File: config.mk
export PLATFORM = ihp-sg13g2
export DESIGN_NAME = mc_control_unit
export DESIGN_NICKNAME = d
export VERILOG_FILES = /design/src/rtl/mc_control_unit.sv
export SDC_FILE = /design/constraint.sdc
export NUM_CORES = 1
export LEC_CHECK = 0
export ABC_CLOCK_PERIOD_IN_PS = 1100
export BUFFER_PORTS_ARGS = -buffer_cell sg13g2_buf_2
export CAP_MARGIN = 0
export CORE_AREA = 20 20 83 86
export CTS_CLUSTER_SIZE = 6
export DETAILED_ROUTE_END_ITERATION = 10
export DIE_AREA = 0 0 103 106
export GPL_TIMING_DRIVEN = 0
export PLACE_DENSITY = 0.75
export SETUP_SLACK_MARGIN = 0.4
export SLEW_MARGIN = 0
export SYNTH_ARGS = -nofsm -noshare
export SYNTH_HDL_FRONTEND = slang
export SYNTH_SLANG_ARGS = --single-unit
File: constraint.sdc
create_clock -name clk -period 1.1 [get_ports clk]
set_input_delay 0.11 -clock clk [delete_from_list [all_inputs] [get_ports clk]]
set_output_delay 0.11 -clock clk [all_outputs]
set_load 0.02 [all_outputs]
File: src/rtl/mc_control_unit.sv
// ============================================================================
// mc_control_unit
// ----------------------------------------------------------------------------
// Purpose:
//   Control FSM for a multicycle RV32 datapath with one shared memory port.
//   The datapath holds PC, IR, OldPC, Data and ALUOut registers. This unit
//   sequences them and handles a req/ready memory handshake with wait states.
//   A wait that never completes ends in a timeout. An illegal opcode, an
//   illegal funct3 or a memory timeout halts the FSM in a sticky TRAP state
//   that only reset can leave.
//
// Parameters:
//   MEM_TIMEOUT - maximum consecutive non-ready cycles in a memory state
//                 (0 = wait forever)
//   STATE_W     - width of the state_o debug port
//
// Ports:
//   clk, rst      - clock (rising edge); asynchronous active-high reset
//   op            - IR[6:0]
//   funct3        - IR[14:12]
//   funct7b5      - IR[30]
//   zero          - ALU zero flag
//   mem_ready     - memory completes the current access this cycle
//   mem_req       - memory access request (FETCH / MEMREAD / MEMWRITE)
//   PCWrite       - PC <= Result
//   AdrSrc        - memory address select: 0 = PC, 1 = Result
//   MemWrite      - memory write strobe
//   IRWrite       - IR <= RD, OldPC <= PC
//   RegWrite      - register file write rd <= Result
//   ResultSrc     - 00 = ALUOut, 01 = Data, 10 = ALUResult
//   ALUSrcA       - 00 = PC, 01 = OldPC, 10 = rs1
//   ALUSrcB       - 00 = rs2, 01 = ImmExt, 10 = constant 4
//   ImmSrc        - 00 = I, 01 = S, 10 = B, 11 = J (decoded from op in every state)
//   ALUControl    - 000 add, 001 sub, 010 and, 011 or, 101 slt
//   trap          - sticky halt indicator
//   trap_cause    - 00 none, 01 illegal op, 10 illegal funct3, 11 memory timeout
//   state_o       - current state encoding (debug)
// ============================================================================
module mc_control_unit #(
    parameter int MEM_TIMEOUT = 15,
    parameter int STATE_W     = 4
) (
    input  logic               clk,
    input  logic               rst,
    input  logic [6:0]         op,
    input  logic [2:0]         funct3,
    input  logic               funct7b5,
    input  logic               zero,
    input  logic               mem_ready,
    output logic               mem_req,
    output logic               PCWrite,
    output logic               AdrSrc,
    output logic               MemWrite,
    output logic               IRWrite,
    output logic               RegWrite,
    output logic [1:0]         ResultSrc,
    output logic [1:0]         ALUSrcA,
    output logic [1:0]         ALUSrcB,
    output logic [1:0]         ImmSrc,
    output logic [2:0]         ALUControl,
    output logic               trap,
    output logic [1:0]         trap_cause,
    output logic [STATE_W-1:0] state_o
);

    // ------------------------------------------------------------------
    // Constants
    // ------------------------------------------------------------------
    localparam logic [6:0] OP_LW   = 7'd3;
    localparam logic [6:0] OP_SW   = 7'd35;
    localparam logic [6:0] OP_R    = 7'd51;
    localparam logic [6:0] OP_I    = 7'd19;
    localparam logic [6:0] OP_BEQ  = 7'd99;
    localparam logic [6:0] OP_JAL  = 7'd111;

    localparam logic [1:0] CAUSE_NONE    = 2'b00;
    localparam logic [1:0] CAUSE_OP      = 2'b01;
    localparam logic [1:0] CAUSE_FUNCT3  = 2'b10;
    localparam logic [1:0] CAUSE_TIMEOUT = 2'b11;

    // The wait counter must hold 0..MEM_TIMEOUT-1 and is never narrower
    // than one bit, even when the timeout is disabled.
    localparam int CNT_W_RAW = $clog2(MEM_TIMEOUT + 1);
    localparam int CNT_W     = (CNT_W_RAW < 1) ? 1 : CNT_W_RAW;
    localparam int TO_M1     = (MEM_TIMEOUT > 0) ? MEM_TIMEOUT - 1 : 0;
    localparam logic [CNT_W-1:0] TO_LAST = TO_M1[CNT_W-1:0];
    localparam logic [CNT_W-1:0] CNT_ONE = CNT_W'(1);

    typedef enum logic [3:0] {
        S_FETCH    = 4'd0,
        S_DECODE   = 4'd1,
        S_MEMADR   = 4'd2,
        S_MEMREAD  = 4'd3,
        S_MEMWB    = 4'd4,
        S_MEMWRITE = 4'd5,
        S_EXECR    = 4'd6,
        S_EXECI    = 4'd7,
        S_ALUWB    = 4'd8,
        S_BEQ      = 4'd9,
        S_JAL      = 4'd10,
        S_TRAP     = 4'd11
    } state_t;

    // ------------------------------------------------------------------
    // State
    // ------------------------------------------------------------------
    state_t           r_state;
    logic [CNT_W-1:0] r_wait;
    logic             r_trap;
    logic [1:0]       r_cause;

    logic w_in_mem;
    logic w_timeout;
    logic w_wait_sat;
    logic w_f3_ok;

    assign w_in_mem   = (r_state == S_FETCH) || (r_state == S_MEMREAD) ||
                        (r_state == S_MEMWRITE);
    // Reaching TO_LAST with ready still low completes the MEM_TIMEOUT-th
    // idle cycle. A ready in that same cycle wins because the timeout is
    // evaluated only when mem_ready is low.
    assign w_timeout  = (MEM_TIMEOUT > 0) && !mem_ready && (r_wait == TO_LAST);
    assign w_wait_sat = &r_wait;
    assign w_f3_ok    = (funct3 == 3'b000) || (funct3 == 3'b010) ||
                        (funct3 == 3'b110) || (funct3 == 3'b111);

    always_ff @(posedge clk or posedge rst) begin
        if (rst) begin
            r_state <= S_FETCH;
            r_wait  <= '0;
            r_trap  <= 1'b0;
            r_cause <= CAUSE_NONE;
        end else if (w_in_mem && !mem_ready) begin
            // Wait state: either time out or keep counting. The counter
            // saturates so that it cannot wrap when the timeout is disabled.
            if (w_timeout) begin
                r_state <= S_TRAP;
                r_trap  <= 1'b1;
                r_cause <= CAUSE_TIMEOUT;
                r_wait  <= '0;
            end else if (!w_wait_sat) begin
                r_wait <= r_wait + CNT_ONE;
            end
        end else begin
            // Every other case is a transition or a single-cycle state.
            // Clearing the counter here means each memory state is entered
            // with a zero count.
            r_wait <= '0;
            case (r_state)
                S_FETCH:    r_state <= S_DECODE;
                S_DECODE: begin
                    case (op)
                        OP_LW, OP_SW: r_state <= S_MEMADR;
                        OP_R:         r_state <= S_EXECR;
                        OP_I:         r_state <= S_EXECI;
                        OP_BEQ:       r_state <= S_BEQ;
                        OP_JAL:       r_state <= S_JAL;
                        default: begin
                            r_state <= S_TRAP;
                            r_trap  <= 1'b1;
                            r_cause <= CAUSE_OP;
                        end
                    endcase
                end
                S_MEMADR:   r_state <= (op == OP_SW) ? S_MEMWRITE : S_MEMREAD;
                S_MEMREAD:  r_state <= S_MEMWB;
                S_MEMWB:    r_state <= S_FETCH;
                S_MEMWRITE: r_state <= S_FETCH;
                S_EXECR, S_EXECI: begin
                    if (w_f3_ok) begin
                        r_state <= S_ALUWB;
                    end else begin
                        r_state <= S_TRAP;
                        r_trap  <= 1'b1;
                        r_cause <= CAUSE_FUNCT3;
                    end
                end
                S_ALUWB:    r_state <= S_FETCH;
                S_BEQ:      r_state <= S_FETCH;
                S_JAL:      r_state <= S_ALUWB;
                S_TRAP:     r_state <= S_TRAP;
                default:    r_state <= S_FETCH;
            endcase
        end
    end

    // ------------------------------------------------------------------
    // Output decode (combinational from state plus mem_ready / zero)
    // ------------------------------------------------------------------
    logic       w_mem_req;
    logic       w_pcwrite;
    logic       w_memwrite;
    logic       w_irwrite;
    logic       w_regwrite;
    logic [1:0] w_alu_op;

    always_comb begin
        w_mem_req  = 1'b0;
        w_pcwrite  = 1'b0;
        w_memwrite = 1'b0;
        w_irwrite  = 1'b0;
        w_regwrite = 1'b0;
        AdrSrc     = 1'b0;
        ResultSrc  = 2'b00;
        ALUSrcA    = 2'b00;
        ALUSrcB    = 2'b00;
        w_alu_op   = 2'b00;
        case (r_state)
            S_FETCH: begin
                w_mem_req = 1'b1;
                ALUSrcB   = 2'b10;
                ResultSrc = 2'b10;
                w_irwrite = mem_ready;
                w_pcwrite = mem_ready;
            end
            S_DECODE: begin
                ALUSrcA = 2'b01;
                ALUSrcB = 2'b01;
            end
            S_MEMADR: begin
                ALUSrcA = 2'b10;
                ALUSrcB = 2'b01;
            end
            S_MEMREAD: begin
                w_mem_req = 1'b1;
                AdrSrc    = 1'b1;
            end
            S_MEMWB: begin
                ResultSrc  = 2'b01;
                w_regwrite = 1'b1;
            end
            S_MEMWRITE: begin
                w_mem_req  = 1'b1;
                AdrSrc     = 1'b1;
                w_memwrite = mem_ready;
            end
            S_EXECR: begin
                ALUSrcA  = 2'b10;
                w_alu_op = 2'b10;
            end
            S_EXECI: begin
                ALUSrcA  = 2'b10;
                ALUSrcB  = 2'b01;
                w_alu_op = 2'b10;
            end
            S_ALUWB: begin
                w_regwrite = 1'b1;
            end
            S_BEQ: begin
                ALUSrcA   = 2'b10;
                w_alu_op  = 2'b01;
                w_pcwrite = zero;
            end
            S_JAL: begin
                // ALUOut already holds the jump target from DECODE. PC takes
                // it while the ALU forms OldPC+4 for the link write in ALUWB.
                ALUSrcA   = 2'b01;
                ALUSrcB   = 2'b10;
                w_pcwrite = 1'b1;
            end
            default: ;
        endcase
    end

    always_comb begin
        ALUControl = 3'b000;
        case (w_alu_op)
            2'b00: ALUControl = 3'b000;
            2'b01: ALUControl = 3'b001;
            default: begin
                case (funct3)
                    // op[5] separates R-type from I-type, so addi never subtracts.
                    3'b000:  ALUControl = (op[5] && funct7b5) ? 3'b001 : 3'b000;
                    3'b010:  ALUControl = 3'b101;
                    3'b110:  ALUControl = 3'b011;
                    3'b111:  ALUControl = 3'b010;
                    default: ALUControl = 3'b000;
                endcase
            end
        endcase
    end

    always_comb begin
        ImmSrc = 2'b00;
        case (op)
            OP_SW:   ImmSrc = 2'b01;
            OP_BEQ:  ImmSrc = 2'b10;
            OP_JAL:  ImmSrc = 2'b11;
            default: ImmSrc = 2'b00;
        endcase
    end

    // Reset masks every strobe directly. This prevents a partial write or
    // fetch while rst is high, even in the cycle where it is asserted.
    assign mem_req    = w_mem_req  & ~rst;
    assign PCWrite    = w_pcwrite  & ~rst;
    assign MemWrite   = w_memwrite & ~rst;
    assign IRWrite    = w_irwrite  & ~rst;
    assign RegWrite   = w_regwrite & ~rst;
    assign trap       = r_trap;
    assign trap_cause = r_cause;
    assign state_o    = STATE_W'(r_state);

endmodule

[Word level (Yosys, flattened, before mapping)]
Index checks and enable logic that the tools add are counted.
Operators by class
  add/sub/neg operators: 1
  equality and inequality tests: 26
  mux-type cells: 33
  bitwise operators: 6
  reduce and logical (&&, ||, !) cells: 25
Operator list (count)
  $pmux 4 s7: 1
  $eq 4x4->1 const B: 5
  $mux 4: 5
  $pmux 2 s2: 5
  $pmux 4 s5: 1
  $eq 4x3->1 const B: 4
  $eq 7x6->1 const B: 2
  $eq 7x7->1 const B: 2
  $pmux 3 s4: 1
  $reduce_or 2->1: 6
  $mux 1: 10
  $mux 2: 5
  $eq 4x2->1 const B: 2
  $reduce_and 4->1: 2
  $eq 7x2->1 const B: 1
  $eq 7x5->1 const B: 1
  $eq 3x3->1 const B: 2
  $ne 3x3->1 const B: 2
  $pmux 2 s3: 1
  $pmux 3 s2: 1
  $reduce_or 3->1: 2
  $reduce_or 6->1: 1
  $and 1x1->1: 5
  $logic_or 1x1->1: 5
  other kinds (17): 19
Storage, ports and cells
  register bits: 11

[Depth between registers and ports, before layout]
Gate-level depths: netlist of the first run.
  depth after elaboration: 7
  depth in mapped cells: 6

[Least setup slack after synthesis of the first run]
OpenSTA, ideal clock, no wires.
  kind: register -> register
  start: register r_state[2], in the netlist state_o[2]
  end: register r_cause[1], in the netlist trap_cause[1]
  library setup time: 0.134 ns
  arrival: 0.916 ns
  slack: 0.050 ns
  stages on the path, launching flop included: 7
  clock period less this slack: 1.050 ns
  cells stage by stage: dfrbpq_1 > buf_8 > or2_1 > mux2_2 > nor3_2 > or2_2 > a221oi_1
Between the ends
  longest elaborated chain between the ends: 6
Ends and longest elaborated chain
  start: declaration: line 107  | state_t r_state;
  start signal: assignment: line 165  | S_MEMADR: r_state <= (op == OP_SW) ? S_MEMWRITE : S_MEMREAD;
  $eq 4x2->1 / $logic_not 4->1 (equally long branches): line 117  | assign w_in_mem = (r_state == S_FETCH) || (r_state == S_MEMREAD) ||
  $logic_or 1x1->1 (2 in a row): line 117
  $logic_and 1x1->1: line 133  | end else if (w_in_mem && !mem_ready) begin
  $ne 3x3->1 (no source line) (tied with other cells)
  $reduce_and 4->1 (no source line)
  end signal: assignment: line 132  | r_cause <= CAUSE_NONE;
  end signal: assignment: line 139  | r_cause <= CAUSE_TIMEOUT;
  end signal: assignment: line 161  | r_cause <= CAUSE_OP;
  end: declaration: line 110  | logic [1:0] r_cause;
Several ways; a longest one is shown, not always the timed one.
A chain may end at the register's enable or synchronous reset.

[Worst setup path after layout of the first run]
  start: register r_state[3], in the netlist state_o[3]
  end: output port MemWrite
Between the ends
  longest elaborated chain between the ends: 3
Ends and longest elaborated chain
  $eq 4x3->1: line 208  | case (r_state)
  $mux 1: line 208
  $and 1x1->1: line 297  | assign MemWrite = w_memwrite & ~rst;
  end: declaration: line 53  | output logic MemWrite,
Every way passes these cells.

==> reports/summary.txt, run 1 <==
Finished Layout Cells: 239
Commonest non-fill, non-tap cell in the layout: buf_2
CP dominant cell by count: buf_8
Commonest cells after routing, fill and taps aside: buf_2 (38), buf_1 (25), buf_8 (23)
Clock skew: 0.00576 ns
Tap cells: 0
Violations in the final reports: setup timing
Die W: 103 um
Die Area: 10900 um2
Synth area leader: dfrbpq_1
Total iterations of the first detailed-routing run: 4
Fin Setup TNS: -1.80 ns
Antenna violations before repair: 0
Wire length per cell: 31.7 um
Area share of the largest cell type after synthesis: 29.1%
Reg clk slew, reported paths: 0.07 ns
Fin. max-slew vios: 0
Vias in the first global route: 1422
Max Clock Freq: 811 MHz
Die H: 106 um
Worst min-delay path class: in2reg
HPWL Detailed: 3.86 mm
Leak: 70.1 nW
Worst slew margin: 90.7%
Final core occ: 89.9%
Multi-input gate area: 1400 um2
Crit path max-delay family: buffers and inverters
Core ar.: 3770 um2
DRC: 0
CP arrival: 1.12 ns
Cts hold-fix bufs: 0
Slack of the critical path: -0.133 ns
H-tree level count: 1
Hold slack final: 0.292 ns
Via density: 6.77
CP Class: reg2out
First-pass GRT wire length: 9.88 mm
PortBufs: 38
Minimum clock period: 1.23 ns
Routed Antenna Nets: 0
Max-fanout violation count: 0
Row count: 16
Top cells by area, synth: dfrbpq_1 (29%), nor3_1 (8.8%), nor2_1 (7.0%)
Critical path buffers and inverters: 5
Inst Count DP: 195
Global placement routability congestion: 0.559
DRT Wirelength: 7.58 mm
Maxcap violations: 0
Critical path launch point type: flip-flop
Mapped cell area: 1850 um2
CP Cell Sequence: buf_8, buf_16, or2_2, buf_4, buf_8, nor4_2, buf_2
Mean Syn Cell Area: 12.4 um2
RSZ-0062 raised after global routing: yes
Mapped Nets: 164
Max FO, Critical Path: 4
Routed vias: 1618
Ys flop type: dfrbpq_1
Flops & latches, synth: 11
IR drop worst, VDD: 10200 uV
Worst-Skew Late Latency: 0.17 ns
I/O Pins: 39
FILL cells: 100
Largest net degree at the start of global routing: 9
Area Overhead vs Synth: 83.0%
Pwr Total: 4.17 mW
Slew @ Worst Pin: 0.234 ns
Clock Path Buffers: 2
Layout Nets: 255
Number of buffers created by CTS: 3
Initial DRC count: 226
Layout cell share with drive strength beyond 1: 51.5%
CTS sink cnt: 11
Total Routing Usage GR: 8.40%
Critical Path RT: 0.99 ns
CTS tree: built
Sequential element share of the synthesized area: 29.1%
Distinct cell type count of the synthesized netlist: 30
Synth warn: 1
Register area: 546 um2
Root Buffer Master: buf_2
Final setup fails: 23
Slowest CP cell: dfrbpq_2
Status: finished, violations left
CP Capture Type: primary output
PwrDens: 1230 nW/um2
Synth Instances: 149
CP max stage delay: 0.21 ns
Gr ovfl total: 0
Starting density of the core: 49.1%
# diodes: 0
Fin crit share: 112%
Final hold violations: 0
-- worst min-delay path, cell delays in order --
cell and delay [ns]:
buf_2 0.11, nor3_2 0.09, nor2_2 0.06, o21ai_1 0.06
-- final timing paths --
check	end	slack (ns)	start	depth (start not counted)
min reg2reg	trap	0.30	trap	2
max	MemWrite	-0.13	state_o[3]	7
min	trap_cause[0]	0.29	mem_ready	4
max in group asynchronous	trap_cause[0]	0.48	rst	3
max reg2reg	trap_cause[1]	-0.12	state_o[3]	10
min in group asynchronous	state_o[1]	0.31	rst	2
-- synth_stat cells, types with 5 or more instances --
master	instances
nor2b_1	6
a21oi_1	12
nand2b_1	5
o21ai_1	12
nor3_1	18
nand2_1	9
inv_1	11
nor4_1	5
dfrbpq_1	11
nand3_1	5
xnor2_1	5
nor2_1	18
-- what timing repair did --
item | in CTS | in global routing
setup buffers | 26 | 14
setup endpoints to repair | 28 | 30
pin swaps | 23 | 20
gates resized for setup | 56 | 30
-- cell families after synthesis --
logic type,synth area share [%]
and+or+nand+nor,38.9
muxes,2.05
buffers and inverters,8.81
xor gates and xnor gates,4.70
DFF,29.1
AOI/OAI and AO/OA,16.4
-- metal layers --
| layer | GRT usage, % | vias to the layer above | routed length [um] |
|---|---|---|---|
| Metal1 | - | 712 | - |
| Metal2 | 25.4 | 763 | 3720 |
| Metal3 | 9.84 | 138 | 2790 |
| Metal4 | 0.920 | 5 | 1040 |
| Metal5 | 0 | - | 29 |
-- through the flow --
| step | cell area, um2 | setup slack (ns) |
|---|---|---|
| CTS | 3090 | -0.0509 |
| floorplan | 1980 | 0.0873 |
| global placement | 2330 | 0.0184 |
| detailed placement | 2390 | -0.172 |
| finish | 3390 | -0.133 |
| global route | 3390 | -0.192 |
-- layout make-up --
type / instances / share of cell area, %
sequential: 11 / 16.1
inverter: 12 / 2.30
timing repair buffer: 86 / 34.8
buffer: 7 / 4.76
clock buffer: 3 / 0.802
clock inverter: 1 / 0.160
multi-input combinational: 119 / 41.1
-- where the power goes --
| group | switching (mW) | total (mW) | internal (mW) |
|---|---|---|---|
| registers | 0.0853 | 0.797 | 0.712 |
| clock network | 0.0821 | 0.139 | 0.0572 |
| logic | 1.50 | 3.23 | 1.74 |
-- registers in the layout, indices dropped and copies added, names as in the netlist --
signal and flops:
state_o 4, r_wait 4, trap 1, trap_cause 2
(Power assumes the default switching activity.)
==> run 2: changes to the inputs <==
--- a/config.mk
+++ b/config.mk
@@ -7,7 +7,7 @@
 export LEC_CHECK = 0
 export ABC_CLOCK_PERIOD_IN_PS = 1100
 export BUFFER_PORTS_ARGS = -buffer_cell sg13g2_buf_2
-export CAP_MARGIN = 0
+export CAP_MARGIN = 10
 export CORE_AREA = 20 20 83 86
 export CTS_CLUSTER_SIZE = 6
 export DETAILED_ROUTE_END_ITERATION = 10
==> constraint.sdc (replaced) <==
create_clock -name clk -period 1.1 [get_ports clk]
set_input_delay 0.22 -clock clk [delete_from_list [all_inputs] [get_ports clk]]
set_output_delay 0.22 -clock clk [all_outputs]
set_load 0.02 [all_outputs]
==> reports/summary.txt, run 2 (synthesis gave the netlist of run 1 again) <==
Routed Antenna Nets: 0 (unchanged)
Metal3 Wirelength: 2.97 mm (+6.5%)
Worst hold path stage count: 4 (unchanged)
Worst min-delay path class: in2reg
Antenna violations before repair: 0 (unchanged)
Commonest non-fill, non-tap cell in the layout: buf_2
Layout Nets: 258 (+1.2%)
Reg clk slew, reported paths: 0.07 ns (about the same)
Area Overhead vs Synth: 93.7%
Root Buffer Master: buf_2
Worst-Skew Late Latency: 0.18 ns (about the same)
Slack of the critical path: -0.217 ns (-0.0848 ns)
I/O Pins: 39 (unchanged)
IR drop worst, VDD: 15900 uV (+56%)
PwrDens: 1220 nW/um2 (-0.57%)
Reg2reg start: state_o[2]
Max Clock Freq: 759 MHz (-6.4%)
First-pass GRT wire length: 10.4 mm (+4.8%)
Tap cells: 0 (unchanged)
Capturing point of the worst reg2reg path: state_o[2]
R2R cell count: 9 (-1)
Cts hold-fix bufs: 0 (unchanged)
Violations in the final reports: setup timing
Final setup fails: 25 (+8.7%)
Minimum clock period: 1.32 ns (+0.0848 ns)
Fin. max-slew vios: 0 (unchanged)
Hold slack final: 0.384 ns (+0.0918 ns)
Clock skew: 0.00192 ns (-0.00384 ns)
Final hold violations: 0 (unchanged)
Metal2 WL: 4.12 mm (+11%)
CP arrival: 1.10 ns (-0.02 ns)
Global placement routability congestion: 0.515 (-7.8%)
Launch point of the worst hold path: op[4]
Vias in the first global route: 1477 (+3.9%)
WL Metal4: 1.43 mm (+38%)
H-tree level count: 1 (unchanged)
Die W: 103 um (unchanged)
Die H: 106 um (unchanged)
CP Capture Type: primary output
Clock Path Buffers: 2 (unchanged)
Gr ovfl total: 0 (unchanged)
CTS tree: built
HPWL Detailed: 3.80 mm (-1.4%)
Number of buffers created by CTS: 3 (unchanged)
Row count: 16 (unchanged)
Total iterations of the first detailed-routing run: 4 (unchanged)
Total Routing Usage GR: 8.69% (+0.29 points)
Fin crit share: 120% (+7.7 points)
Max-fanout violation count: 0 (unchanged)
Inst Count DP: 195 (unchanged)
Hold EP: state_o[2]
Critical Path RT: 0.88 ns (-0.11 ns)
CTS sink cnt: 11 (unchanged)
DRT Wirelength: 8.52 mm (+12%)
Critical path launch point type: flip-flop
R2r setup slk: -0.18 ns (-0.06 ns)
Die Area: 10900 um2 (unchanged)
Maxcap violations: 0 (unchanged)
CP Class: reg2out
Layout cell share with drive strength beyond 1: 53.7% (+2.3 points)
Initial DRC count: 250 (+11%)
Max FO, Critical Path: 4 (unchanged)
Finished Layout Cells: 242 (+1.3%)
Largest net degree at the start of global routing: 9 (unchanged)
Worst slew margin: 93.2% (+2.5 points)
Slew @ Worst Pin: 0.171 ns (-0.0628 ns)
Routed vias: 1690 (+4.4%)
Status: finished, violations left
Commonest cells after routing, fill and taps aside: buf_2 (35), buf_1 (29), buf_8 (24)
# diodes: 0 (unchanged)
Starting density of the core: 49.1% (unchanged)
DRC: 0 (unchanged)
Via density: 6.98 (+3.2%)
PortBufs: 38 (unchanged)
RSZ-0062 raised after global routing: yes
Wire length per cell: 35.2 um (+11%)
Core ar.: 3770 um2 (unchanged)
Leak: 67.1 nW (-4.2%)
[run 2: cell count changes in the layout (fill, tap and decap cells not counted), sizes merged]
cell  before  now
buf       96   99
[run 2: final cells by class]
class / instances / area, um2
clock inverters: 1 / 5.44
multi-input cells: 119 / 1420
inverters: 12 / 88.9
repair buffers: 89 / 1330
fillers: 63 / 181
clock buffers: 3 / 27.2
plain buffers: 7 / 178
flip-flops and latches: 11 / 552
[run 2: timing repair]
action	CTS	global route
gates resized for setup	71	30
gates cloned	0	0
pin swaps	21	19
endpoints found under the setup margin	39	35
setup buffers	29	14
[run 2: report_power, final]
group          switching [mW]  internal (mW)
Sequential             0.0968          0.716
Clock                  0.0972         0.0576
Combinational            1.56           1.86
Total                    1.76           2.63
[run 2: worst max path at each step]
stage               startpoint       endpoint  slack, ns  cells after the start
floorplan           state_o[2]  trap_cause[1]       0.08                      6
global placement         op[6]     state_o[2]      -0.07                      6
detailed placement  state_o[3]  ALUControl[0]      -0.28                      8
CTS                 state_o[3]     ALUSrcB[1]      -0.17                      8
global route        state_o[3]   ResultSrc[1]      -0.28                      7
finish              state_o[3]   ResultSrc[1]      -0.22                      7
[run 2: through the flow]
stage | worst slack [ns] | cell area (um2) | total power [mW] | util (%) | TNS (ns)
final | -0.217 | 3590 | 4.39 | 95.2 | -3.86
after global routing | -0.282 | 3590 | 4.55 | 95.2 | -4.92
after CTS | -0.167 | 3240 | 3.66 | 85.9 | -2.04
after detailed placement | -0.277 | 2430 | 2.51 | 64.3 | -2.19
after global placement | -0.0691 | 2370 | 2.43 | 62.7 | -0.0691
after floorplan | 0.0800 | 2020 | 2.01 | - | 0
[run 2: critical path, stage by stage (launching register included)]
cell,delay [ns]
dfrbpq_2,0.21
buf_8,0.08
buf_16,0.07
or2_2,0.14
buf_1,0.08
buf_4,0.09
nor3_2,0.10
buf_2,0.15
[run 2: per-layer routing]
layer   vias up  GRT usage, %  share of wire, %
Metal5        -             0                 0
Metal3      193          10.1                35
Metal4        0          1.24                17
Metal1      711             -                 -
Metal2      786          26.1                48
==> run 3: changes to the inputs <==
--- a/config.mk
+++ b/config.mk
@@ -9,11 +9,10 @@
 export BUFFER_PORTS_ARGS = -buffer_cell sg13g2_buf_2
 export CAP_MARGIN = 10
 export CORE_AREA = 20 20 83 86
-export CTS_CLUSTER_SIZE = 6
 export DETAILED_ROUTE_END_ITERATION = 10
 export DIE_AREA = 0 0 103 106
 export GPL_TIMING_DRIVEN = 0
-export PLACE_DENSITY = 0.75
+export PLACE_DENSITY = 0.74
 export SETUP_SLACK_MARGIN = 0.4
 export SLEW_MARGIN = 0
 export SYNTH_ARGS = -nofsm -noshare
==> reports/summary.txt, run 3 (synthesis gave the netlist of run 1 again) <==
Status: finished, violations left
Violations in the final reports: setup timing
Total iterations of the first detailed-routing run: 4 (unchanged)
Clock skew: 0.00165 ns (-0.000268 ns)
Fin. max-slew vios: 0 (unchanged)
Commonest cells after routing, fill and taps aside: buf_2 (40), buf_1 (24), buf_8 (23)
CTS sink cnt: 11 (unchanged)
Critical Path RT: 0.88 ns (about the same)
Hold EP: trap_cause[0]
Total Routing Usage GR: 8.09% (-0.60 points)
Worst min-delay path class: reg2reg
Final instance area: 3470 um2 (-3.3%)
Final setup fails: 26 (+4.0%)
PwrDens: 1220 nW/um2 (-0.52%)
Slowest CP cell: dfrbpq_2
Routed vias: 1624 (-3.9%)
Slew @ Worst Pin: 0.188 ns (+0.0168 ns)
Top Metal Used: Metal5
Fin crit share: 124% (+4.4 points)
Final hold violations: 0 (unchanged)
Die Area: 10900 um2 (unchanged)
Clock Path Buffers: 2 (unchanged)
Largest net degree at the start of global routing: 9 (unchanged)
Critical path launch point type: flip-flop
Vias in the first global route: 1388 (-6.0%)
Antenna violations before repair: 0 (unchanged)
Worst-Skew Late Latency: 0.17 ns (about the same)
Pwr Total: 4.22 mW (-3.8%)
Slack of the critical path: -0.265 ns (-0.0480 ns)
Layout Nets: 255 (-1.2%)
Max Clock Freq: 732 MHz (-3.5%)
H-tree level count: 1 (unchanged)
Tap cells: 0 (unchanged)
Reg2reg start: state_o[1]
Global placement routability congestion: 0.537 (+4.2%)
I/O Pins: 39 (unchanged)
CP max stage delay: 0.23 ns (+0.02 ns)
R2r setup slk: -0.21 ns (-0.03 ns)
First-pass GRT wire length: 9.73 mm (-6.0%)
Number of buffers created by CTS: 3 (unchanged)
Pre-CTS setup slack: -0.209 ns (+0.0684 ns)
Capturing point of the worst reg2reg path: trap
IR drop worst, VDD: 8270 uV (-48%)
CTS tree: built
Via density: 6.79 (-2.7%)
CP Class: reg2out
Gr ovfl total: 0 (unchanged)
Launch point of the worst hold path: trap_cause[0]
Minimum clock period: 1.37 ns (+0.0480 ns)
Metal2 WL: 3.78 mm (-8.3%)
Area Overhead vs Synth: 87.3%
Reg clk slew, reported paths: 0.07 ns (about the same)
Root Buffer Master: buf_2
DP Area: 2430 um2 (unchanged)
Initial DRC count: 193 (-23%)
Max-fanout violation count: 0 (unchanged)
Die H: 106 um (unchanged)
# diodes: 0 (unchanged)
Metal3 Wirelength: 2.69 mm (-9.2%)
HPWL Detailed: 3.77 mm (-0.89%)
CP Capture Type: primary output
Max FO, Critical Path: 3 (-1)
DRC: 0 (unchanged)
Fin Setup TNS: -4.26 ns (-0.406 ns)
RSZ-0062 raised after global routing: yes
R2R cell count: 10 (+1)
Wire length per cell: 32.0 um (-9.2%)
Row count: 16 (unchanged)
Worst slew margin: 92.5% (-0.67 points)
PortBufs: 38 (unchanged)
Core ar.: 3770 um2 (unchanged)
Layout cell share with drive strength beyond 1: 52.3% (-1.4 points)
Maxcap violations: 0 (unchanged)
Leak: 69.4 nW (+3.4%)
Final core occ: 92.0% (-3.2 points)
CP arrival: 1.15 ns (+0.05 ns)
WL Metal4: 1.15 mm (-19%)
Commonest non-fill, non-tap cell in the layout: buf_2
Die W: 103 um (unchanged)
CP Cell Sequence: buf_8, buf_16, nor2b_2, nand2_2, or2_1, o21ai_1, buf_2
Routed Antenna Nets: 0 (unchanged)
Starting density of the core: 49.1% (unchanged)
DRT Wirelength: 7.64 mm (-10%)
Worst hold path stage count: 2 (-2)
run 3: cell count changes in the layout (fill, tap and decap cells not counted), moves of 2 or more:
cell,previous run,this run
nor3_1,2,6
nor3_2,18,14
nor2_1,9,11
nor2_2,9,7
buf_1,29,24
buf_2,35,40
run 3: stage by stage:
step,hold slack [ns],std cells
6_report,0.327,239
5_1_grt,0.342,239
4_1_cts,0.299,227
3_5_place_dp,0.281,195
3_3_place_gp,0.273,187
2_1_floorplan,0.305,149
run 3: what timing repair did:
item / CTS / global route
resized for setup: 61 / 30
setup endpoints to repair: 32 / 43
endpoints found under the hold margin: 0 / 0
cloned: 0 / 0
hold buffers: 0 / 0
pin swaps: 19 / 22
setup buffers: 28 / 12
run 3: final cells by class:
class                   count  area [um2]
multi-input cells         119        1370
repair buffers             86        1250
flip-flops and latches     11         550
fillers                    89         301
plain buffers               7         178
inverters                  12        90.7
clock buffers               3        27.2
clock inverters             1        5.44
run 3: critical path: cells and delay by family, from the launching register on:
kind / cells / cell delay, ns
AO/OA/AOI/OAI: 1 / 0.16
buffers and inverters: 3 / 0.31
flip-flops: 1 / 0.23
AND/OR/NAND/NOR: 3 / 0.27
run 3: worst max-delay path by stage:
stage	start	to	slack [ns]	cells after the start
3_3_place_gp	op[6]	state_o[2]	-0.06	6
3_5_place_dp	state_o[1]	PCWrite	-0.21	8
5_1_grt	state_o[3]	ALUControl[0]	-0.30	7
2_1_floorplan	state_o[2]	trap_cause[1]	0.08	6
6_report	state_o[3]	ALUControl[0]	-0.27	7
4_1_cts	state_o[3]	PCWrite	-0.14	7
run 3: layer usage:
| layer | vias up | track usage, % |
|---|---|---|
| Metal5 | - | 0 |
| Metal1 | 704 | - |
| Metal3 | 140 | 9.48 |
| Metal2 | 774 | 24.2 |
| Metal4 | 6 | 1.15 |
run 3: power by group:
part	total (mW)	internal (mW)	switching, mW
clock	0.148	0.0575	0.0910
combinational	3.25	1.76	1.49
sequential	0.819	0.715	0.104
total	4.22	2.54	1.68
